This run uses the ASAP7 PDK with modified .lib files. The gates' delay, capacitance and power values were changed, so the results differ from those of the original ASAP7. The other PDK files (.lef, .gds, wire RC) are unchanged.

`config.mk`:
```
export PLATFORM = asap7
export DESIGN_NAME = stamp_fifo
export DESIGN_NICKNAME = d
export VERILOG_FILES = /design/src/rtl/stamp_fifo.sv
export SDC_FILE = /design/constraint.sdc
export NUM_CORES = 1
export LEC_CHECK = 0
export BUFFER_PORTS_ARGS = -buffer_cell BUFx2_ASAP7_75t_R
export CORE_MARGIN = 1.2
export CORE_UTILIZATION = 45
export CORNER = WC
export CTS_CLUSTER_SIZE = 24
export DETAILED_ROUTE_END_ITERATION = 7
export GPL_TIMING_DRIVEN = 1
export PLACE_DENSITY = 0.66
export SLEW_MARGIN = 20
export SYNTH_ARGS = -nofsm -noshare
export SYNTH_HDL_FRONTEND = slang
export SYNTH_SLANG_ARGS = --single-unit
export WC_NLDM_LIB_FILES = /design/modified/asap7sc7p5t_AO_RVT_SS_nldm_211120.lib /design/modified/asap7sc7p5t_INVBUF_RVT_SS_nldm_220122.lib /design/modified/asap7sc7p5t_OA_RVT_SS_nldm_211120.lib /design/modified/asap7sc7p5t_SIMPLE_RVT_SS_nldm_211120.lib /design/modified/asap7sc7p5t_SEQ_RVT_SS_nldm_220123.lib
```
`constraint.sdc`:
```
# times in ps, capacitances in fF
create_clock -name clk -period 750 [get_ports clk]
set_clock_uncertainty 15 [all_clocks]
set_input_delay 37.5 -clock clk [delete_from_list [all_inputs] [get_ports clk]]
set_output_delay 37.5 -clock clk [all_outputs]
set_load 0.5 [all_outputs]
```
`src/rtl/stamp_fifo.sv`:
```
// Capture-event detector feeding a first-word-fall-through FIFO with a saturating drop counter.
// Optional macro STAMP_DELTA_EN pushes the period between captures instead of the raw word.
module stamp_fifo #(
  parameter int WIDTH      = 32,
  parameter int DEPTH_LOG2 = 3,
  parameter int OVF_BITS   = 16
) (
  input  logic                  clk,
  input  logic                  reset,
  input  logic [WIDTH-1:0]      cap_value,
  input  logic                  cap_strobe,
  input  logic                  rd_ready,
  output logic                  rd_valid,
  output logic [WIDTH-1:0]      rd_data,
  output logic [DEPTH_LOG2:0]   level,
  output logic [OVF_BITS-1:0]   ovf_count,
  input  logic                  ovf_clear
);

  localparam int DEPTH = 1 << DEPTH_LOG2;
  localparam logic [DEPTH_LOG2:0] LVL_FULL = (DEPTH_LOG2 + 1)'(DEPTH);

  logic                  strobe_q, strobe_d;
  logic [DEPTH_LOG2-1:0] wr_ptr_q, wr_ptr_d;
  logic [DEPTH_LOG2-1:0] rd_ptr_q, rd_ptr_d;
  logic [DEPTH_LOG2:0]   level_q, level_d;
  logic [OVF_BITS-1:0]   ovf_q, ovf_d;
  logic [WIDTH-1:0]      mem [DEPTH];

  logic                  cap_event;
  logic                  push_req;
  logic                  push_acc;
  logic                  drop;
  logic                  pop;
  logic                  full;
  logic [WIDTH-1:0]      push_word;

`ifdef STAMP_DELTA_EN
  logic [WIDTH-1:0]      prev_value_q, prev_value_d;
  logic                  primed_q, primed_d;

  // The very first capture has no predecessor, so it only primes the reference.
  always_comb begin
    prev_value_d = prev_value_q;
    primed_d     = primed_q;
    if (cap_event) begin
      prev_value_d = cap_value;
      primed_d     = 1'b1;
    end
  end

  always_ff @(posedge clk or posedge reset) begin
    if (reset) begin
      prev_value_q <= '0;
      primed_q     <= 1'b0;
    end else begin
      prev_value_q <= prev_value_d;
      primed_q     <= primed_d;
    end
  end

  assign push_word = cap_value - prev_value_q;
  assign push_req  = cap_event & primed_q;
`else
  assign push_word = cap_value;
  assign push_req  = cap_event;
`endif

  assign cap_event = cap_strobe & ~strobe_q;
  assign rd_valid  = (level_q != '0);
  assign full      = (level_q == LVL_FULL);
  assign pop       = rd_valid & rd_ready;
  // A pop frees the head slot on the same edge, so a full FIFO can still accept.
  assign push_acc  = push_req & (~full | pop);
  assign drop      = push_req & full & ~pop;

  assign rd_data   = rd_valid ? mem[rd_ptr_q] : '0;
  assign level     = level_q;
  assign ovf_count = ovf_q;

  always_comb begin
    strobe_d = cap_strobe;
    wr_ptr_d = wr_ptr_q;
    rd_ptr_d = rd_ptr_q;
    level_d  = level_q;
    ovf_d    = ovf_q;

    if (push_acc) wr_ptr_d = wr_ptr_q + DEPTH_LOG2'(1);
    if (pop)      rd_ptr_d = rd_ptr_q + DEPTH_LOG2'(1);

    if (push_acc && !pop)      level_d = level_q + (DEPTH_LOG2 + 1)'(1);
    else if (!push_acc && pop) level_d = level_q - (DEPTH_LOG2 + 1)'(1);

    // Clear wins over a coincident drop; that drop goes uncounted.
    if (ovf_clear)                ovf_d = '0;
    else if (drop && ovf_q != '1) ovf_d = ovf_q + OVF_BITS'(1);
  end

  always_ff @(posedge clk or posedge reset) begin
    if (reset) begin
      strobe_q <= 1'b0;
      wr_ptr_q <= '0;
      rd_ptr_q <= '0;
      level_q  <= '0;
      ovf_q    <= '0;
    end else begin
      strobe_q <= strobe_d;
      wr_ptr_q <= wr_ptr_d;
      rd_ptr_q <= rd_ptr_d;
      level_q  <= level_d;
      ovf_q    <= ovf_d;
    end
  end

  always_ff @(posedge clk) begin
    if (push_acc) mem[wr_ptr_q] <= push_word;
  end

endmodule
```
`asap7_excerpts/config.mk`:
```
# From asap7/config.mk (excerpt)
# A value set with ?= is a default, which the design's own settings replace.
export DONT_USE_CELLS          = *x1p*_ASAP7* *xp*_ASAP7*
export DONT_USE_CELLS          += SDF* ICG*
export IO_PLACER_H             ?= M4
export IO_PLACER_V             ?= M5
export MIN_ROUTING_LAYER       ?= M2
export MIN_CLK_ROUTING_LAYER   ?= M4
export MAX_ROUTING_LAYER       ?= M7
```
`asap7_excerpts/tech.lef`:
```
# From asap7/lef/asap7_tech_1x_201209.lef (excerpt)
LAYER M2
  TYPE ROUTING ;
  DIRECTION HORIZONTAL ;
  WIDTH 0.018 ;
  PITCH 0.045 0.036 ;
END M2
LAYER M3
  TYPE ROUTING ;
  DIRECTION VERTICAL ;
  PITCH 0.036 ;
  WIDTH 0.018 ;
END M3
LAYER M4
  TYPE ROUTING ;
  DIRECTION HORIZONTAL ;
  PITCH 0.048 ;
  WIDTH 0.024 ;
END M4
LAYER M5
  TYPE ROUTING ;
  DIRECTION VERTICAL ;
  PITCH 0.048 ;
  WIDTH 0.024 ;
END M5
LAYER M6
  TYPE ROUTING ;
  DIRECTION HORIZONTAL ;
  PITCH 0.064 ;
  WIDTH 0.032 ;
END M6
LAYER M7
  TYPE ROUTING ;
  DIRECTION VERTICAL ;
  PITCH 0.064 ;
  WIDTH 0.032 ;
  TYPE ROUTING ;
  DIRECTION VERTICAL ;
END M7
# From asap7/lef/asap7sc7p5t_28_R_1x_220121a.lef (excerpt)
SITE asap7sc7p5t
  CLASS CORE ;
  SIZE 0.054 BY 0.270 ;
END asap7sc7p5t
```
`asap7_excerpts/setRC.tcl`:
```
# From asap7/setRC.tcl (excerpt)
# kohm/um and fF/um, for estimates until the routed wires are extracted.
set_layer_rc -layer M2 -resistance 4.62311E-02 -capacitance 1.84542E-01
set_layer_rc -layer M3 -resistance 3.63251E-02 -capacitance 1.53955E-01
set_layer_rc -layer M4 -resistance 2.03083E-02 -capacitance 1.89434E-01
set_layer_rc -layer M5 -resistance 1.93005E-02 -capacitance 1.71593E-01
set_layer_rc -layer M6 -resistance 1.18619E-02 -capacitance 1.76146E-01
set_layer_rc -layer M7 -resistance 1.25311E-02 -capacitance 1.47030E-01
set_wire_rc -signal -resistance 3.23151E-02 -capacitance 1.73323E-01
set_wire_rc -clock -resistance 5.13971E-02 -capacitance 1.44549E-01
```
`asap7_excerpts/modified/cells.lib`:
```
/* modified .lib (not the original values) */
/* Excerpt of the modified library that the flow read. Cells: for some kinds of gate, the type with
   the most total area after synthesis of run 1. It also covers part of the worst setup path after
   synthesis of run 1. Some of that path's arcs have their delay table, with only the index points
   near the path's slews and loads. Of an arc's conditions, only those that set its delay on the
   path are kept. Further tables are examples, with their first few index points only. Units and
   nominal conditions, the same in each file, are given once. Everything else is left out. */
/* /design/modified/asap7sc7p5t_AO_RVT_SS_nldm_211120.lib (modified) */
library (asap7sc7p5t_AO_RVT_SS_nldm_211120) {
  delay_model : table_lookup;
  capacitive_load_unit (1,ff);
  leakage_power_unit : "1pW";
  time_unit : "1ps";
  voltage_unit : "1V";
  nom_voltage : 0.63;
  lu_table_template (delay_template_7x7_x1) {
    variable_1 : input_net_transition;
    variable_2 : total_output_net_capacitance;
  }
  cell (AO21x1_ASAP7_75t_R) {
    area : 0.08748;
    leakage_power () {
      value : 4052.75;
    }
    pin (Y) {
      direction : output;
      function : "(A1 * A2) + (B)";
      max_capacitance : 46.08;
      timing () {
        related_pin : "A2";
        timing_sense : positive_unate;
        timing_type : combinational;
        cell_fall (delay_template_7x7_x1) {
          index_1 ("20, 40");
          index_2 ("0.72, 1.44, 2.88");
          values ( \
            "34.0095, 38.7674, 46.9896", \
            "39.9903, 44.6852, 52.9288" \
          );
        }
      }
    }
    pin (A1) {
      direction : input;
      capacitance : 0.565957;
    }
    pin (A2) {
      direction : input;
      capacitance : 0.581077;
    }
    pin (B) {
      direction : input;
      capacitance : 0.582055;
    }
  }
}
/* /design/modified/asap7sc7p5t_INVBUF_RVT_SS_nldm_220122.lib (modified) */
library (asap7sc7p5t_INVBUF_RVT_SS_nldm_211120) {
  lu_table_template (delay_template_7x7_x1) {
    variable_1 : input_net_transition;
    variable_2 : total_output_net_capacitance;
  }
  cell (BUFx2_ASAP7_75t_R) {
    area : 0.0729;
    leakage_power () {
      value : 2998.58;
    }
    pin (Y) {
      direction : output;
      function : "A";
      max_capacitance : 92.16;
    }
    pin (A) {
      direction : input;
      capacitance : 0.56728;
    }
  }
  cell (BUFx3_ASAP7_75t_R) {
    area : 0.08748;
    pin (Y) {
      direction : output;
      function : "A";
      max_capacitance : 92.16;
      timing () {
        related_pin : "A";
        timing_sense : positive_unate;
        timing_type : combinational;
        cell_fall (delay_template_7x7_x1) {
          index_1 ("10, 20, 40, 80");
          index_2 ("1.44, 2.88, 5.76");
          values ( \
            "31.4541, 35.484, 42.196", \
            "35.8028, 39.8368, 46.5652", \
            "44.0766, 48.0799, 54.8337", \
            "56.6843, 61.0715, 68.121" \
          );
        }
      }
    }
    pin (A) {
      direction : input;
      capacitance : 0.658232;
    }
  }
  cell (INVx1_ASAP7_75t_R) {
    area : 0.04374;
    leakage_power () {
      value : 1004.16;
    }
    pin (Y) {
      direction : output;
      function : "!A";
      max_capacitance : 46.08;
      timing () {
        related_pin : "A";
        timing_sense : negative_unate;
        timing_type : combinational;
        cell_rise (delay_template_7x7_x1) {
          index_1 ("5, 10, 20");
          index_2 ("0.72, 1.44, 2.88");
          values ( \
            "12.3207, 18.1329, 29.6096", \
            "14.5148, 20.3671, 31.857", \
            "18.8604, 24.8357, 36.3513" \
          );
        }
      }
    }
    pin (A) {
      direction : input;
      capacitance : 0.491951;
    }
  }
}
/* /design/modified/asap7sc7p5t_OA_RVT_SS_nldm_211120.lib (modified) */
library (asap7sc7p5t_OA_RVT_SS_nldm_211120) {
  lu_table_template (delay_template_7x7_x1) {
    variable_1 : input_net_transition;
    variable_2 : total_output_net_capacitance;
  }
  power_lut_template (power_template_7x7_x1) {
    variable_1 : input_transition_time;
    variable_2 : total_output_net_capacitance;
  }
  cell (OA211x2_ASAP7_75t_R) {
    area : 0.11664;
    leakage_power () {
      value : 6509.69;
    }
    pin (Y) {
      direction : output;
      function : "(A1 * B * C) + (A2 * B * C)";
      max_capacitance : 92.16;
      timing () {
        related_pin : "B";
        timing_sense : positive_unate;
        timing_type : combinational;
        when : "(A1 * A2 * C)";
        cell_fall (delay_template_7x7_x1) {
          index_1 ("5, 10, 20");
          index_2 ("1.44, 2.88");
          values ( \
            "89.0214, 99.5129", \
            "91.8834, 102.404", \
            "97.2958, 107.812" \
          );
        }
      }
      internal_power () {
        related_pin : "C";
        when : "(!A1 * A2 * B)";
        rise_power (power_template_7x7_x1) {
          index_1 ("5, 10");
          index_2 ("1.44, 2.88");
          values ( \
            "0.118247, 0.121346", \
            "0.117691, 0.120799" \
          );
        }
      }
    }
    pin (A1) {
      direction : input;
      capacitance : 0.398216;
    }
    pin (A2) {
      direction : input;
      capacitance : 0.423635;
    }
    pin (B) {
      direction : input;
      capacitance : 0.321149;
    }
    pin (C) {
      direction : input;
      capacitance : 0.330137;
    }
  }
}
/* /design/modified/asap7sc7p5t_SIMPLE_RVT_SS_nldm_211120.lib (modified) */
library (asap7sc7p5t_SIMPLE_RVT_SS_nldm_211120) {
  lu_table_template (delay_template_7x7_x1) {
    variable_1 : input_net_transition;
    variable_2 : total_output_net_capacitance;
  }
  power_lut_template (power_template_7x7_x1) {
    variable_1 : input_transition_time;
    variable_2 : total_output_net_capacitance;
  }
  cell (AND3x1_ASAP7_75t_R) {
    area : 0.08748;
    leakage_power () {
      value : 2548.18;
    }
    pin (Y) {
      direction : output;
      function : "(A * B * C)";
      max_capacitance : 46.08;
    }
    pin (A) {
      direction : input;
      capacitance : 0.576101;
    }
    pin (B) {
      direction : input;
      capacitance : 0.53669;
    }
    pin (C) {
      direction : input;
      capacitance : 0.53586;
    }
  }
  cell (AND4x2_ASAP7_75t_R) {
    area : 0.11664;
    pin (Y) {
      direction : output;
      function : "(A * B * C * D)";
      max_capacitance : 92.16;
      timing () {
        related_pin : "D";
        timing_sense : positive_unate;
        timing_type : combinational;
        cell_fall (delay_template_7x7_x1) {
          index_1 ("20, 40");
          index_2 ("1.44, 2.88, 5.76");
          values ( \
            "52.9233, 60.324, 73.0765", \
            "64.854, 72.1968, 84.8865" \
          );
        }
      }
    }
    pin (A) {
      direction : input;
      capacitance : 0.579514;
    }
    pin (B) {
      direction : input;
      capacitance : 0.535652;
    }
    pin (C) {
      direction : input;
      capacitance : 0.531842;
    }
    pin (D) {
      direction : input;
      capacitance : 0.550398;
    }
  }
  cell (FAx1_ASAP7_75t_R) {
    area : 0.20412;
    leakage_power () {
      value : 7213.92;
    }
    pin (CON) {
      direction : output;
      function : "(!A * !B) + (!A * !CI) + (!B * !CI)";
      max_capacitance : 46.08;
      timing () {
        related_pin : "A";
        timing_sense : negative_unate;
        timing_type : combinational;
        cell_rise (delay_template_7x7_x1) {
          index_1 ("5, 10");
          index_2 ("0.72, 1.44");
          values ( \
            "42.0849, 55.5483", \
            "44.5433, 58.0478" \
          );
        }
      }
    }
    pin (SN) {
      direction : output;
      function : "(A * B * !CI) + (A * !B * CI) + (!A * B * CI) + (!A * !B * !CI)";
      max_capacitance : 46.08;
    }
    pin (A) {
      direction : input;
      capacitance : 1.61416;
    }
    pin (B) {
      direction : input;
      capacitance : 1.76618;
    }
    pin (CI) {
      direction : input;
      capacitance : 1.34026;
    }
  }
  cell (NAND2x1_ASAP7_75t_R) {
    area : 0.08748;
    leakage_power () {
      value : 1835.82;
    }
    pin (Y) {
      direction : output;
      function : "(!A) + (!B)";
      max_capacitance : 46.08;
      timing () {
        related_pin : "A";
        timing_sense : negative_unate;
        timing_type : combinational;
        cell_rise (delay_template_7x7_x1) {
          index_1 ("5, 10");
          index_2 ("0.72, 1.44");
          values ( \
            "19.776, 26.0467", \
            "21.9483, 28.2728" \
          );
        }
      }
      internal_power () {
        related_pin : "B";
        rise_power (power_template_7x7_x1) {
          index_1 ("5, 10");
          index_2 ("0.72, 1.44");
          values ( \
            "0.123867, 0.127742", \
            "0.11878, 0.123631" \
          );
        }
      }
    }
    pin (A) {
      direction : input;
      capacitance : 0.82316;
    }
    pin (B) {
      direction : input;
      capacitance : 0.822755;
    }
  }
  cell (NOR2x1_ASAP7_75t_R) {
    area : 0.08748;
    leakage_power () {
      value : 2786.21;
    }
    pin (Y) {
      direction : output;
      function : "(!A * !B)";
      max_capacitance : 46.08;
      timing () {
        related_pin : "A";
        timing_sense : negative_unate;
        timing_type : combinational;
        cell_rise (delay_template_7x7_x1) {
          index_1 ("5, 10");
          index_2 ("0.72, 1.44, 2.88");
          values ( \
            "18.407, 24.5451, 36.6874", \
            "20.5614, 26.745, 38.9372" \
          );
        }
      }
    }
    pin (A) {
      direction : input;
      capacitance : 0.752164;
    }
    pin (B) {
      direction : input;
      capacitance : 0.764523;
    }
  }
  cell (OR3x1_ASAP7_75t_R) {
    area : 0.08748;
    leakage_power () {
      value : 3100.49;
    }
    pin (Y) {
      direction : output;
      function : "(A) + (B) + (C)";
      max_capacitance : 46.08;
    }
    pin (A) {
      direction : input;
      capacitance : 0.571146;
    }
    pin (B) {
      direction : input;
      capacitance : 0.531339;
    }
    pin (C) {
      direction : input;
      capacitance : 0.531881;
    }
  }
  cell (OR4x1_ASAP7_75t_R) {
    area : 0.10206;
    pin (Y) {
      direction : output;
      function : "(A) + (B) + (C) + (D)";
      max_capacitance : 46.08;
      timing () {
        related_pin : "B";
        timing_sense : positive_unate;
        timing_type : combinational;
        cell_fall (delay_template_7x7_x1) {
          index_1 ("80, 160, 320");
          index_2 ("1.44, 2.88, 5.76");
          values ( \
            "143.071, 162.693, 194.874", \
            "165.403, 185.859, 219.252", \
            "202.94, 224.003, 258.574" \
          );
        }
      }
    }
    pin (A) {
      direction : input;
      capacitance : 0.576148;
    }
    pin (B) {
      direction : input;
      capacitance : 0.530275;
    }
    pin (C) {
      direction : input;
      capacitance : 0.526087;
    }
    pin (D) {
      direction : input;
      capacitance : 0.545944;
    }
  }
  cell (OR5x1_ASAP7_75t_R) {
    area : 0.11664;
    pin (Y) {
      direction : output;
      function : "(A) + (B) + (C) + (D) + (E)";
      max_capacitance : 46.08;
      timing () {
        related_pin : "D";
        timing_sense : positive_unate;
        timing_type : combinational;
        cell_fall (delay_template_7x7_x1) {
          index_1 ("40, 80, 160, 320");
          index_2 ("0.72, 1.44");
          values ( \
            "145.753, 159.346", \
            "156.641, 170.245", \
            "171.008, 185.175", \
            "190.191, 205.367" \
          );
        }
      }
    }
    pin (A) {
      direction : input;
      capacitance : 0.50238;
    }
    pin (B) {
      direction : input;
      capacitance : 0.452129;
    }
    pin (C) {
      direction : input;
      capacitance : 0.450522;
    }
    pin (D) {
      direction : input;
      capacitance : 0.451853;
    }
    pin (E) {
      direction : input;
      capacitance : 0.490537;
    }
  }
  cell (TIEHIx1_ASAP7_75t_R) {
    area : 0.04374;
    leakage_power () {
      value : 2.5956;
    }
    pin (H) {
      direction : output;
      function : "1";
    }
  }
  cell (XNOR2x2_ASAP7_75t_R) {
    area : 0.16038;
    leakage_power () {
      value : 7511.11;
    }
    pin (Y) {
      direction : output;
      function : "(A * B) + (!A * !B)";
      max_capacitance : 92.16;
      timing () {
        related_pin : "A";
        timing_sense : positive_unate;
        timing_type : combinational;
        when : "B";
        cell_rise (delay_template_7x7_x1) {
          index_1 ("5, 10, 20");
          index_2 ("1.44, 2.88, 5.76");
          values ( \
            "42.2159, 50.0069, 63.4683", \
            "43.9679, 51.7616, 65.2244", \
            "47.421, 55.2004, 68.6673" \
          );
        }
      }
    }
    pin (A) {
      direction : input;
      capacitance : 0.748819;
    }
    pin (B) {
      direction : input;
      capacitance : 0.712797;
    }
  }
}
/* /design/modified/asap7sc7p5t_SEQ_RVT_SS_nldm_220123.lib (modified) */
library (asap7sc7p5t_SEQ_RVT_SS_nldm_220123) {
  lu_table_template (delay_template_7x7) {
    variable_1 : input_net_transition;
    variable_2 : total_output_net_capacitance;
  }
  power_lut_template (passive_power_template_7x1) {
    variable_1 : input_transition_time;
  }
  cell (DFFASRHQNx1_ASAP7_75t_R) {
    area : 0.37908;
    pin (QN) {
      direction : output;
      function : "IQN";
      max_capacitance : 46.08;
      timing () {
        related_pin : "CLK";
        timing_sense : non_unate;
        timing_type : rising_edge;
        cell_fall (delay_template_7x7) {
          index_1 ("5, 10");
          index_2 ("1.44, 2.88");
          values ( \
            "136.342, 157.919", \
            "139.158, 160.74" \
          );
        }
      }
    }
    pin (CLK) {
      direction : input;
      capacitance : 0.425302;
    }
    pin (D) {
      direction : input;
      capacitance : 0.517255;
    }
    pin (RESETN) {
      direction : input;
      capacitance : 0.689944;
    }
    pin (SETN) {
      direction : input;
      capacitance : 1.00588;
    }
    ff (IQN,IQNN) {
      clear : "!SETN";
      clocked_on : "CLK";
      next_state : "!D";
      preset : "!RESETN";
    }
  }
  cell (DFFHQNx1_ASAP7_75t_R) {
    area : 0.2916;
    leakage_power () {
      value : 8185.42;
    }
    pin (QN) {
      direction : output;
      function : "IQN";
      max_capacitance : 46.08;
    }
    pin (CLK) {
      direction : input;
      capacitance : 0.437705;
      internal_power () {
        when : "(!D * !QN)";
        fall_power (passive_power_template_7x1) {
          index_1 ("5, 10");
          values ( \
            "0.487406, 0.485135" \
          );
        }
      }
    }
    pin (D) {
      direction : input;
      capacitance : 0.514231;
    }
    ff (IQN,IQNN) {
      clocked_on : "CLK";
      next_state : "!D";
    }
  }
}
```
The following results are with the modified .lib, not the original.
# == Word-level counts from Yosys, hierarchy flattened ==
# Memories as Yosys holds them, arrays and structs flattened.
# Index checks and enable logic that the tools add are counted.
# classes
bitwise_logic,9
addsub,5
reduce_logical,8
eq_ne,2
mux,7
# ops
op,n
$mux 16,2
$mux 32,1
$add 16x1->16 const B,1
$ne 16x16->1 const B,1
$mux 4,2
$add 3x1->3 const B,2
$and 1x1->1,5
$add 4x1->4 const B,1
$eq 4x4->1 const B,1
$reduce_bool 2->1,2
$reduce_bool 4->1,1
$sub 4x1->4 const B,1
$logic_and 1x1->1,3
$not 1->1,3
$logic_not 1->1,2
$mux 1,2
$or 1x1->1,1
# word_totals
mem_bits_rw,256
n_memories,1
ff_bits,27
output_inout_bits,53
# mem_list
memory,words,word_bits,rd,rd_clocked_by_memory_dff,wr,line_no,source
mem,8,32,1,0,1,28,logic [WIDTH-1:0] mem [DEPTH];

# == Depth between registers and ports, before layout ==
# Gate-level depths: netlist of run 1.
# depth
depth_word,8
ltp_mapped,8
ltp_nobuf,7

# == Worst setup path after synthesis of run 1 ==
# OpenSTA, ideal clock, no wires.
# synth_timing
kind,reg-to-reg
startpoint,"register ovf_q[1], in the netlist ovf_count[1]"
endpoint,"register ovf_q[10], in the netlist ovf_count[10]"
arrival_ps,754.3
n_path_buf,2
path_slack_ps,-36.9
synth_period_minus_slack_ps,786.9
path_stages_with_launch,8
path_cell_list,DFFASRHQNx1 -> OR4x1 -> OR5x1 -> BUFx3 -> AND4x2 -> AO21x1 -> OA211x2 -> BUFx3
# synth_between
elab_chain_cells,3
# synth_rtl
element,line_no,source
"start, declared",27,"logic [OVF_BITS-1:0] ovf_q, ovf_d;"
"start signal, assigned",111,ovf_q <= ovf_d;
$add 16x1->16 / $ne 16x16->1 (equally long branches),96,else if (drop && ovf_q != '1) ovf_d = ovf_q + OVF_BITS'(1);
$mux 16 / $logic_and 1x1->1 (equally long branches),96,
$mux 16 / $reduce_bool 2->1 (equally long branches),-,
# Parallel ways exist; a longest one is shown, timed or not. The select of a mux whose other input is x is not followed.
# A chain may end at the register's enable or synchronous reset.

# == Final worst setup path of run 1 ==
# layout_timing
startpoint,register rd_ptr_q[0]
endpoint,output port rd_data[6]
# layout_between
elab_chain_cells,2
# layout_rtl
element,line_no,source
"start, declared",25,"logic [DEPTH_LOG2-1:0] rd_ptr_q, rd_ptr_d;"
"start signal, assigned",109,rd_ptr_q <= rd_ptr_d;
$mem_v2 8x32,-,
$mux 32,77,assign rd_data = rd_valid ? mem[rd_ptr_q] : '0;
"end, declared",14,"output logic [WIDTH-1:0] rd_data,"
# No other way between the ends.

# == The excerpt's cells in the synthesized netlist of run 1 ==
# synth_cells_by_type
lib_cell,n,total_area_um2
DFFHQNx1,256,74.650
NAND2x1,228,19.945
OA211x2,131,15.280
AO21x1,167,14.609
NOR2x1,165,14.434
DFFASRHQNx1,27,10.235
BUFx2,111,8.092
INVx1,158,6.911
OR3x1,67,5.861
AND3x1,46,4.024
XNOR2x2,12,1.925
OR4x1,7,0.714
OR5x1,3,0.350
FAx1,1,0.204
BUFx3,2,0.175
AND4x2,1,0.117
TIEHIx1,1,0.044
types not in the excerpt (11),133,14.070
all cells,1516,191.640

# == Cell delays on the worst setup path before layout of run 1 ==
# OpenSTA, ideal clock, no wires.
# synth_path_start
kind,reg-to-reg
launch_clock_arrival_ps,0.0
# synth_arcs
lib_cell,arc,edges,in_slew_ps,load_cap_fF,cell_delay_ps
DFFASRHQNx1,CLK -> QN,rise -> fall,0.0,2.25,145.6
OR4x1,B -> Y,fall -> fall,81.2,3.38,168.6
OR5x1,D -> Y,fall -> fall,95.8,0.66,158.3
BUFx3,A -> Y,fall -> fall,50.8,5.39,57.5
AND4x2,D -> Y,fall -> fall,31.2,2.15,63.2
AO21x1,A2 -> Y,fall -> fall,29.9,0.32,34.3
OA211x2,B -> Y,fall -> fall,12.4,0.66,87.4
BUFx3,A -> Y,fall -> fall,34.6,0.51,39.3
# synth_path_end
arrival_ps,754.3
t_required_ps,717.4
path_slack_ps,-36.9

The following results are with the modified .lib, not the original.
==> results of run 1 <==
how the worst max path moves through the flow:
stage,endpoint,startpoint,slack (ps)
finish,rd_data[6],rd_ptr_q[0]$_DFFE_PP0P_,-106
global route,rd_data[6],rd_ptr_q[0]$_DFFE_PP0P_,-141
CTS,rd_data[30],rd_ptr_q[0]$_DFFE_PP0P_,-105
detailed placement,ovf_count[7]$_DFFE_PP0P_,ovf_count[14]$_DFFE_PP0P_,-19
global placement,ovf_count[7]$_DFFE_PP0P_,ovf_count[11]$_DFFE_PP0P_,-22
floorplan,ovf_count[10]$_DFFE_PP0P_,ovf_count[0]$_DFFE_PP0P_,-36
power by group through the flow:
| stage | clock (uW) | sequential [uW] | combinational [uW] |
|---|---|---|---|
| 6_report | 221 | 824 | 806 |
| 2_1_floorplan | 0 | 833 | 616 |
| 3_5_place_dp | 0 | 841 | 737 |
| 4_1_cts | 224 | 825 | 807 |
| 3_3_place_gp | 0 | 840 | 733 |
| 5_1_grt | 237 | 835 | 857 |
logic make-up after synthesis:
kind of cell	Yosys count	synth area share [%]
and+or+nand+nor	542	25.2
adders and majority gates	1	0.107
xor gates and xnor gates	13	1.09
DFF	283	44.3
AOI/OAI and AO/OA	405	21.4
buffers and inverters	271	7.92
other	1	0.0228
area by class of cell:
type	count	area share, %
repair buffers	365	13.4
tie cells	27	0.518
multi-input cells	961	40.2
clock inverters	15	0.448
clock buffers	43	3.17
flip-flops and latches	283	37.2
well taps	150	1.92
inverters	158	3.08
repair inverters	1	0.0256
flip-flops by register name, summed over array words and instances (netlist names):
| name | count |
|---|---|
| mem | 256 |
| ovf_count | 16 |
| level | 4 |
| rd_ptr_q | 3 |
| wr_ptr_q | 3 |
| strobe_q | 1 |
layer usage:
| layer | global-route usage [%] | share of wire, % | up-vias |
|---|---|---|---|
| M7 | 0 | 0 | - |
| M1 | - | - | 5585 |
| M6 | 0 | 0 | 0 |
| M4 | 1.96 | 8.8 | 81 |
| M2 | 22.0 | 41 | 7606 |
| M5 | 1.57 | 2.2 | 0 |
| M3 | 18.2 | 48 | 680 |
metrics by stage:
step	TNS [ps]	area [um2]	setup slack (ps)
global placement	-81.8	201	-21.9
CTS	-3242	227	-105
global route	-4328	228	-141
detailed placement	-69.1	201	-19.5
floorplan	-168	193	-36.5
finish	-3097	228	-106
cells in the mapped netlist:
library cell,instances
BUFx3,2
BUFx2,111
XOR2x2,1
OA211x2,131
AND5x1,1
NAND3x1,3
AND4x2,1
AND3x1,46
XNOR2x2,12
OA221x2,1
NOR2x1,165
OR3x1,67
OR2x2,3
OR4x1,7
AOI21x1,2
DFFASRHQNx1,27
NAND2x1,228
OR5x1,3
OA21x2,100
AO21x1,167
OAI21x1,4
NOR3x1,4
INVx1,158
TIEHIx1,1
FAx1,1
AND2x2,11
DFFHQNx1,256
AND4x1,3
worst max-delay path, cell delays in order (launching register included):
cell and delay [ps]:
DFFASRHQNx1 140, BUFx10 71, BUFx24 58, NAND2x2 17
OA211x2 103, OR3x1 101, AND3x1 68, BUFx3 40
repair_timing:
action / CTS / global route
cloned: 7 / 1
pin swaps: 30 / 5
endpoints found under the hold margin: 305 / 0
hold buffers: 209 / 0
endpoints found under the setup margin: 41 / 105
resized for setup: 33 / 12
setup buffers: 6 / 4
==> results by group, run 1 <==
Critical path
  • Worst reg2reg startpoint: ovf_count[10]$_DFFE_PP0P_
  • CP Capture Type: primary output
  • R2R cell count: 6
  • Worst Path Required: 698 ps
  • Critical Path Fanout Max: 9
  • Type of the worst setup path: reg2out
  • Register-to-register setup slack: -30 ps
  • Critical Path Start Type: flop
  • CP arrival: 804 ps
  • Reg-to-reg endpoint: ovf_count[12]$_DFFE_PP0P_

STA
  • Fmax: 1.17 GHz
  • Final min period: 856 ps
  • Worst-margin pin slew: 233 ps
  • Fin crit share: 114%
  • Slew margin rel.: 27.1%
  • # setup viols final: 40
  • Final Hold Viols: 0
  • Final Max Tran Viols: 0
  • RSZ-0062 raised after global routing: yes
  • Hold WS: 13.4 ps
  • Final worst slack: -106 ps

Flow run
  • Number of max-cap violations: 0

Routing
  • Vias/cell: 6.97
  • DRC: 0
  • Vias: 14000
  • WL/cell: 2.01 um
  • Final wirelength: 4030 um
  • 1st-iter DRT viols: 228
  • Pre-antenna DRT Iters: 4
  • M3 routed WL: 1930 um
  • Final ANT Viol Nets: 0
  • M4 wire len: 354 um
  • M2 wire length: 1660 um

Placed design
  • GPL Wtd Cong: 0.534
  • HPWL after detailed placement: 2130 um
  • Placed Cells incl. Taps: 1718
  • Number of port buffers: 89

Clock tree
  • Clock latency on the worst-skew pair: 198 ps
  • CTS Buffer Depth: 3
  • Cts bufs inserted: 31
  • H-tree depth: 1
  • Reg clk slew, reported paths: 33 ps
  • CTS Sinks: 283
  • CTS tree: done
  • Root cell of the clock tree: BUFx4

Pwr
  • Switching portion of total power: 32.7%
  • Sw power: 605 uW
  • Worst-case vdd ir drop: 0.00325 V
  • Register share of total power: 44.5%
  • Gate power share: 43.5%
  • Total Power: 1850 uW
  • Leakage: 5.64 uW
  • P per Cell Area: 8110 nW/um2
  • Int Power: 1240 uW
  • Clock share of power: 11.9%

Finish
  • Final nets: 1866
  • Final Non-Filler Cells: 2003
  • Multi-input gate area: 91.8 um2
  • Share of layout cells above drive strength 1: 36.8%
  • Commonest non-fill, non-tap cell in the layout: BUFx2
  • Layout Area Growth over Synthesis: 19.0%
  • Most frequent cells in the layout: 318 x BUFx2, 256 x DFFHQNx1, 227 x NAND2x1, 167 x AO21x1, 166 x INVx1
  • Number of fill cells in the layout: 2249
  • Final Util: 54.7%
  • Diode count: 0
  • Seq. cell area: 84.9 um2

Outcome
  • Violated checks: setup timing
  • Outcome: finished with violations

Logic synthesis
  • Leading area contributor after synthesis: DFFHQNx1
  • Synth top area cells: DFFHQNx1 39%, NAND2x1 10%, OA211x2 8.0%
  • YS warnings: 1
  • Synth top area share: 39.0%
  • #FFs+latches synth: 283
  • Distinct cell type count after synthesis: 28
  • Register area share after synthesis: 44.3%
  • Avg Inst Size Synth: 0.126 um2
  • Post-Syn Area: 192 um2
  • Syn Inst Count: 1516

GRT
  • GRT overflow: 0
  • First-pass GRT wire length: 6360 um
  • Number of global-route vias before repair: 12800
  • Pin count of the biggest net entering global routing: 70
  • Gr usage total: 8.99%

Floorplan
  • Die area: 531 um2
  • Die X: 23.0 um
  • Initial core utilization: 46.0%
  • Die H: 23.0 um
  • Row cnt: 75
  • Core box area: 417 um2
  • Num ports: 90

Hold path
  • Worst min path class: in2async
Note: power is estimated with default switching activity, not from simulation.
==> run 2: changes to the inputs <==
--- a/config.mk
+++ b/config.mk
@@ -5,6 +5,7 @@
 export SDC_FILE = /design/constraint.sdc
 export NUM_CORES = 1
 export LEC_CHECK = 0
+export ABC_AREA = 1
 export BUFFER_PORTS_ARGS = -buffer_cell BUFx2_ASAP7_75t_R
 export CORE_MARGIN = 1.2
 export CORE_UTILIZATION = 45
The following results are with the modified .lib, not the original.
==> results by group, run 2 <==
Outcome
  • Outcome: complete, no violations

Finish
  • Biggest register: mem
  • Most frequent cells in the layout: 521 x AO21x1, 290 x NOR2x1, 272 x BUFx2, 256 x DFFHQNx1, 64 x AND3x1
  • Commonest non-fill, non-tap cell in the layout: AO21x1
  • Diode count: 0 (unchanged)
  • Max FFs per register: 256 (unchanged)
  • Final nets: 1743 (-6.6%)
  • Share of layout cells above drive strength 1: 24.1% (-13 points)
  • Final Util: 53.8% (-0.92 points)
  • Layout Area Growth over Synthesis: 17.7%

STA
  • Final Hold Viols: 0 (unchanged)
  • Final Max Tran Viols: 0 (unchanged)
  • Fin crit share: 98.0% (-16 points)
  • Slew margin rel.: 32.5% (+5.4 points)
  • RSZ-0062 raised after global routing: yes
  • Final worst slack: 15.3 ps (+122 ps)
  • Final min period: 735 ps (-122 ps)
  • Fmax: 1.36 GHz (+17%)
  • Worst-margin pin slew: 216 ps (-17.2 ps)
  • # setup viols final: 0 (-100%)

Placed design
  • DP Worst Slack: 32.9 ps (+52.4 ps)
  • HPWL after detailed placement: 2170 um (+2.2%)
  • GPL Wtd Cong: 0.520 (-2.7%)
  • Number of port buffers: 89 (unchanged)

Logic synthesis
  • Synth top area share: 39.5% (+0.53 points)
  • YS warnings: 1 (unchanged)
  • Post-Syn Area: 189 um2 (-1.4%)
  • #FFs+latches synth: 283 (unchanged)
  • Syn Inst Count: 1425 (-6.0%)
  • Top-count cell post-synth: AO21x1
  • Leading area contributor after synthesis: DFFHQNx1
  • Register area share after synthesis: 44.9% (+0.61 points)
  • Post-synth top cells: 521 x AO21x1, 290 x NOR2x1, 256 x DFFHQNx1
  • Fraction of registers with async set/reset: 9.54% (unchanged)
  • Distinct cell type count after synthesis: 30 (+7.1%)
  • Top FF cell, synth: DFFHQNx1
  • Avg Inst Size Synth: 0.133 um2 (+4.9%)
  • Synth top area cells: DFFHQNx1 39%, AO21x1 24%, NOR2x1 13%

Floorplan
  • Row cnt: 75 (unchanged)
  • Core box area: 413 um2 (-0.79%)
  • Die area: 524 um2 (-1.2%)
  • Die X: 22.9 um (-0.61%)
  • Die H: 22.9 um (-0.61%)
  • Initial core utilization: 45.7% (-0.26 points)
  • Num ports: 90 (unchanged)

Clock tree
  • Clock latency on the worst-skew pair: 178 ps (-21 ps)
  • H-tree depth: 2 (+1)
  • CTS Sinks: 283 (unchanged)
  • CTS Buffer Depth: 3 (unchanged)
  • Reg clk slew, reported paths: 28 ps (-4 ps)
  • CTS tree: done
  • Cts bufs inserted: 34 (+9.7%)
  • Root cell of the clock tree: BUFx4

Routing
  • DRC: 0 (unchanged)
  • Final wirelength: 4250 um (+5.5%)
  • M4 wire len: 385 um (+8.8%)
  • Vias: 13300 (-4.4%)
  • WL/cell: 2.26 um (+12%)
  • Pre-antenna DRT Iters: 4 (unchanged)
  • 1st-iter DRT viols: 172 (-25%)
  • Final ANT Viol Nets: 0 (unchanged)
  • M2 wire length: 1710 um (+2.9%)
  • Vias/cell: 7.10 (+2.0%)
  • Top layer reached by signal wires: M5
  • M3 routed WL: 2060 um (+6.9%)

GRT
  • Number of global-route vias before repair: 12400 (-2.8%)
  • Gr usage total: 9.12% (+0.13 points)
  • First-pass GRT wire length: 6350 um (-0.20%)
  • Pin count of the biggest net entering global routing: 69 (-1.4%)
  • GRT overflow: 0 (unchanged)

Pwr
  • Leakage: 5.28 uW (-6.3%)
  • Worst-case vdd ir drop: 0.00263 V (-19%)
  • P per Cell Area: 8690 nW/um2 (+7.1%)

Flow run
  • Number of max-cap violations: 0 (unchanged)

Critical path
  • Type of the worst setup path: reg2out
  • Worst Path Required: 698 ps (about the same)
  • CP arrival: 682 ps (-122 ps)
  • Critical Path Start Type: flop
  • Critical Path Fanout Max: 5 (-4)
  • CP Capture Type: primary output

Hold path
  • Worst min path class: in2reg
[run 2: worst paths after layout]
check,startpoint,end,slack [ps],cells past startpoint
worst max-delay path,rd_ptr_q[1]$_DFFE_PP0P_,rd_data[31],15,8
worst min register to register,ovf_count[7]$_DFFE_PP0P_,ovf_count[7]$_DFFE_PP0P_,129,2
min in group asynchronous,reset,strobe_q$_DFF_PP0_,30,7
max in group asynchronous,reset,ovf_count[12]$_DFFE_PP0P_,618,7
worst max register to register,level[2]$_DFFE_PP0P_,mem[1][9]$_DFFE_PP_,29,9
worst min-delay path,rd_ready,ovf_count[2]$_DFFE_PP0P_,13,7
[run 2: logic make-up (layout without fill, tap and decap cells)]
kind of cell / Yosys count / in the layout / synth area share, %
AND/OR/NAND/NOR: 433 / 433 / 22.4
other: 1 / 27 / 0.0231
buffers and inverters: 148 / 425 / 5.70
XOR/XNOR: 15 / 15 / 1.27
adder cells (fa/ha/maj): 1 / 1 / 0.108
AO/OA/AOI/OAI: 544 / 544 / 25.6
flip-flops: 283 / 283 / 44.9
[run 2: worst max-delay path, cell delays in order, from the launching register on]
cell	delay (ps)
DFFASRHQNx1	146
BUFx6f	62
INVx6	36
BUFx6f	44
AO21x1	27
AO21x1	24
AND3x1	71
NOR3x1	40
BUFx2	48
[run 2: final cells by class]
cell class / instances / area (um2)
timing repair buffer: 321 / 28.7
multi-input combinational: 993 / 93.3
inverter: 44 / 2.22
tap: 150 / 4.37
tie: 27 / 1.18
fill: 2157 / 191
clock inverter: 20 / 1.15
sequential: 283 / 84.9
clock buffer: 39 / 6.49
timing repair inverter: 1 / 0.117
[run 2: power by group]
group	total, uW	internal, uW	switching (uW)
sequential	838	726	109
combinational	881	461	417
clock	214	88.4	125
[run 2: per-layer routing]
metal	vias up	GRT usage, %
M6	0	0
M5	0	2.07
M1	5335	-
M3	664	18.3
M2	7231	21.8
M7	-	0
M4	107	2.19
[run 2: through the flow]
stage          TNS, ps  total power, uW  cell area [um2]  hold slack (ps)  instances
2_1_floorplan        0             1510              190            -6.16       1451
3_3_place_gp         0             1640              196             28.6       1618
3_5_place_dp         0             1650              196             29.7       1618
4_1_cts          -13.2             1890              218             4.69       1862
5_1_grt           -350             2010              222            0.852       1878
6_report             0             1930              222             12.8       1878
[run 2: timing repair]
action | in CTS | in global routing
hold buffers | 180 | 0
resized for setup | 28 | 50
setup buffers | 3 | 3
endpoints found under the setup margin | 33 | 33
endpoints found under the hold margin | 305 | 0
pin swaps | 0 | 16
cloned | 2 | 13
==> run 3: changes to the inputs <==
--- a/config.mk
+++ b/config.mk
@@ -8,12 +8,12 @@
 export ABC_AREA = 1
 export BUFFER_PORTS_ARGS = -buffer_cell BUFx2_ASAP7_75t_R
 export CORE_MARGIN = 1.2
-export CORE_UTILIZATION = 45
+export CORE_UTILIZATION = 55
 export CORNER = WC
 export CTS_CLUSTER_SIZE = 24
 export DETAILED_ROUTE_END_ITERATION = 7
 export GPL_TIMING_DRIVEN = 1
-export PLACE_DENSITY = 0.66
+export PLACE_DENSITY = 0.78
 export SLEW_MARGIN = 20
 export SYNTH_ARGS = -nofsm -noshare
 export SYNTH_HDL_FRONTEND = slang
==> constraint.sdc (replaced) <==
# times in ps, capacitances in fF
create_clock -name clk -period 625 [get_ports clk]
set_clock_uncertainty 15 [all_clocks]
set_input_delay 31.25 -clock clk [delete_from_list [all_inputs] [get_ports clk]]
set_output_delay 31.25 -clock clk [all_outputs]
set_load 0.5 [all_outputs]
The following results are with the modified .lib, not the original.
==> results by group, run 3 (synthesis gave the netlist of run 2 again) <==
Routing
  • Final ANT Viol Nets: 0 (unchanged)
  • 1st-iter DRT viols: 318 (+85%)
  • Final wirelength: 5260 um (+24%)
  • Vias: 15300 (+15%)
  • Pre-antenna DRT Iters: 4 (unchanged)
  • WL/cell: 2.68 um (+19%)
  • DRC: 0 (unchanged)
  • Vias/cell: 7.80 (+9.8%)

Finish
  • Share of layout cells above drive strength 1: 44.0% (+20 points)
  • Biggest register: mem
  • Commonest non-fill, non-tap cell in the layout: AO21x1
  • Max FFs per register: 256 (unchanged)
  • Most frequent cells in the layout: 521 x AO21x1, 263 x BUFx2, 256 x DFFHQNx1, 254 x NOR2x2, 53 x BUFx12f
  • Layout Area Growth over Synthesis: 37.7%
  • Number of fill cells in the layout: 1339 (-38%)
  • Diode count: 0 (unchanged)
  • Final nets: 1841 (+5.6%)

Pwr
  • Leakage: 7.29 uW (+38%)
  • P per Cell Area: 9710 nW/um2 (+12%)
  • Clock share of power: 9.8% (-1.3 points)
  • Register share of total power: 42.2% (-1.1 points)
  • Switching portion of total power: 35.6% (+1.9 points)
  • Gate power share: 48.0% (+2.4 points)
  • Int Power: 1620 uW (+27%)
  • Sw power: 901 uW (+38%)
  • Total Power: 2530 uW (+31%)
  • Worst-case vdd ir drop: 0.00434 V (+65%)

STA
  • # setup viols final: 306 (+306)
  • Final min period: 774 ps
  • Slew margin rel.: 30.9% (-1.5 points)
  • Fin crit share: 124%
  • Final Max Tran Viols: 0 (unchanged)
  • Fmax: 1.29 GHz
  • Final Hold Viols: 0 (unchanged)
  • Worst-margin pin slew: 221 ps (+4.92 ps)
  • Final worst slack: -149 ps (-164 ps)
  • RSZ-0062 raised after global routing: yes

Outcome
  • Outcome: finished with violations
  • Violated checks: setup timing

GRT
  • First-pass GRT wire length: 6890 um (+8.6%)
  • Gr usage total: 12.2% (+3.1 points)
  • Number of global-route vias before repair: 13300 (+7.6%)
  • GRT overflow: 0 (unchanged)
  • Pin count of the biggest net entering global routing: 67 (-2.9%)

Critical path
  • Worst reg2reg startpoint: level[1]$_DFFE_PP0P_
  • CP Capture Type: primary output
  • Critical Path Fanout Max: 56 (+51)
  • R2R cell count: 12 (+3)
  • Type of the worst setup path: reg2out
  • Register-to-register setup slack: -124 ps (-153 ps)
  • Worst setup startpoint: rd_ptr_q[0]$_DFFE_PP0P_
  • CP arrival: 727 ps (+45 ps)
  • Critical Path Start Type: flop
  • Worst Path Required: 579 ps (-119 ps)

Clock tree
  • CTS Sinks: 283 (unchanged)
  • Cts bufs inserted: 30 (-12%)
  • Root cell of the clock tree: BUFx4
  • Reg clk slew, reported paths: 32 ps (+3 ps)
  • CTS Buffer Depth: 3 (unchanged)
  • CTS tree: done
  • H-tree depth: 1 (-1)
  • Clock latency on the worst-skew pair: 194 ps (+16 ps)

Placed design
  • HPWL after detailed placement: 2220 um (+1.9%)
  • GPL Wtd Cong: 0.530 (+2.1%)
  • Number of port buffers: 89 (unchanged)
  • DP Worst Slack: -35.1 ps (-68.0 ps)

Floorplan
  • Num ports: 90 (unchanged)
  • Die area: 438 um2 (-16%)
  • Die H: 20.9 um (-8.5%)
  • Row cnt: 68 (-9.3%)
  • Initial core utilization: 55.8% (+10 points)
  • Core box area: 339 um2 (-18%)
  • Die X: 20.9 um (-8.5%)

Hold path
  • Worst min path class: in2async

Flow run
  • Number of max-cap violations: 0 (unchanged)
## run 3: changes by cell type in the layout (fill, tap and decap cells not counted), sizes merged
cell,delta
BUF,+102
INV,-7
## run 3: area by class of cell
cell class	count	area (um2)	share of cell area, %
timing repair buffer	424	49.7	19.1
multi-input combinational	993	111	42.7
inverter	44	2.20	0.846
sequential	283	84.9	32.6
clock buffer	38	6.39	2.45
clock inverter	14	0.700	0.269
tie	27	1.18	0.454
tap	136	3.97	1.52
## run 3: worst paths after layout
| path | endpoint |
|---|---|
| worst max-delay path | rd_data[21] |
| worst min-delay path | ovf_count[8]$_DFFE_PP0P_ |
| worst max register to register | mem[7][0]$_DFFE_PP_ |
| worst min register to register | ovf_count[7]$_DFFE_PP0P_ |
| max in group asynchronous | ovf_count[15]$_DFFE_PP0P_ |
| min in group clk | strobe_q$_DFF_PP0_ |
## run 3: power groups by stage
| stage | registers (uW) | logic [uW] | clock network, uW |
|---|---|---|---|
| 3_3_place_gp | 1060 | 1000 | 0 |
| 5_1_grt | 1080 | 1260 | 261 |
| 4_1_cts | 1050 | 1130 | 246 |
| 2_1_floorplan | 1060 | 861 | 0 |
| 6_report | 1070 | 1210 | 248 |
| 3_5_place_dp | 1070 | 1020 | 0 |
## run 3: metal layers
| metal | routed length, um | up-vias | GRT usage, % |
|---|---|---|---|
| M1 | - | 5506 | - |
| M2 | 1610 | 8266 | 28.3 |
| M3 | 2680 | 1326 | 26.4 |
| M4 | 819 | 170 | 2.37 |
| M5 | 137 | 6 | 1.71 |
| M6 | 3 | 0 | 0 |
| M7 | 0 | - | 0 |
## run 3: through the flow
stage                     std cells  TNS [ps]  util, %  hold WS [ps]  instance area (um2)
after CTS                      1913    -20694     73.1          2.66                  248
final                          1959    -26433     76.8          7.87                  260
after floorplan                1451    -17351        -         -12.4                  205
after global placement         1630     -3564     62.6          22.1                  212
after global routing           1959    -30704     76.8          1.91                  260
after detailed placement       1630     -6313     62.6          23.0                  212
## run 3: worst max-delay path, stage by stage, from the launching register on
cell         delay, ps
DFFASRHQNx1        141
BUFx6f              55
BUFx12f             50
AO21x1              55
AO21x1              31
AND3x1              81
NOR3x2              41
BUFx3               41
## run 3: what timing repair did
item                                    CTS  global route
hold buffers                            180             0
pin swaps                                11            19
gates cloned                             28            29
setup buffers                            24            22
endpoints found under the hold margin   305             0
gates resized for setup                 180           156
endpoints found under the setup margin  294           313
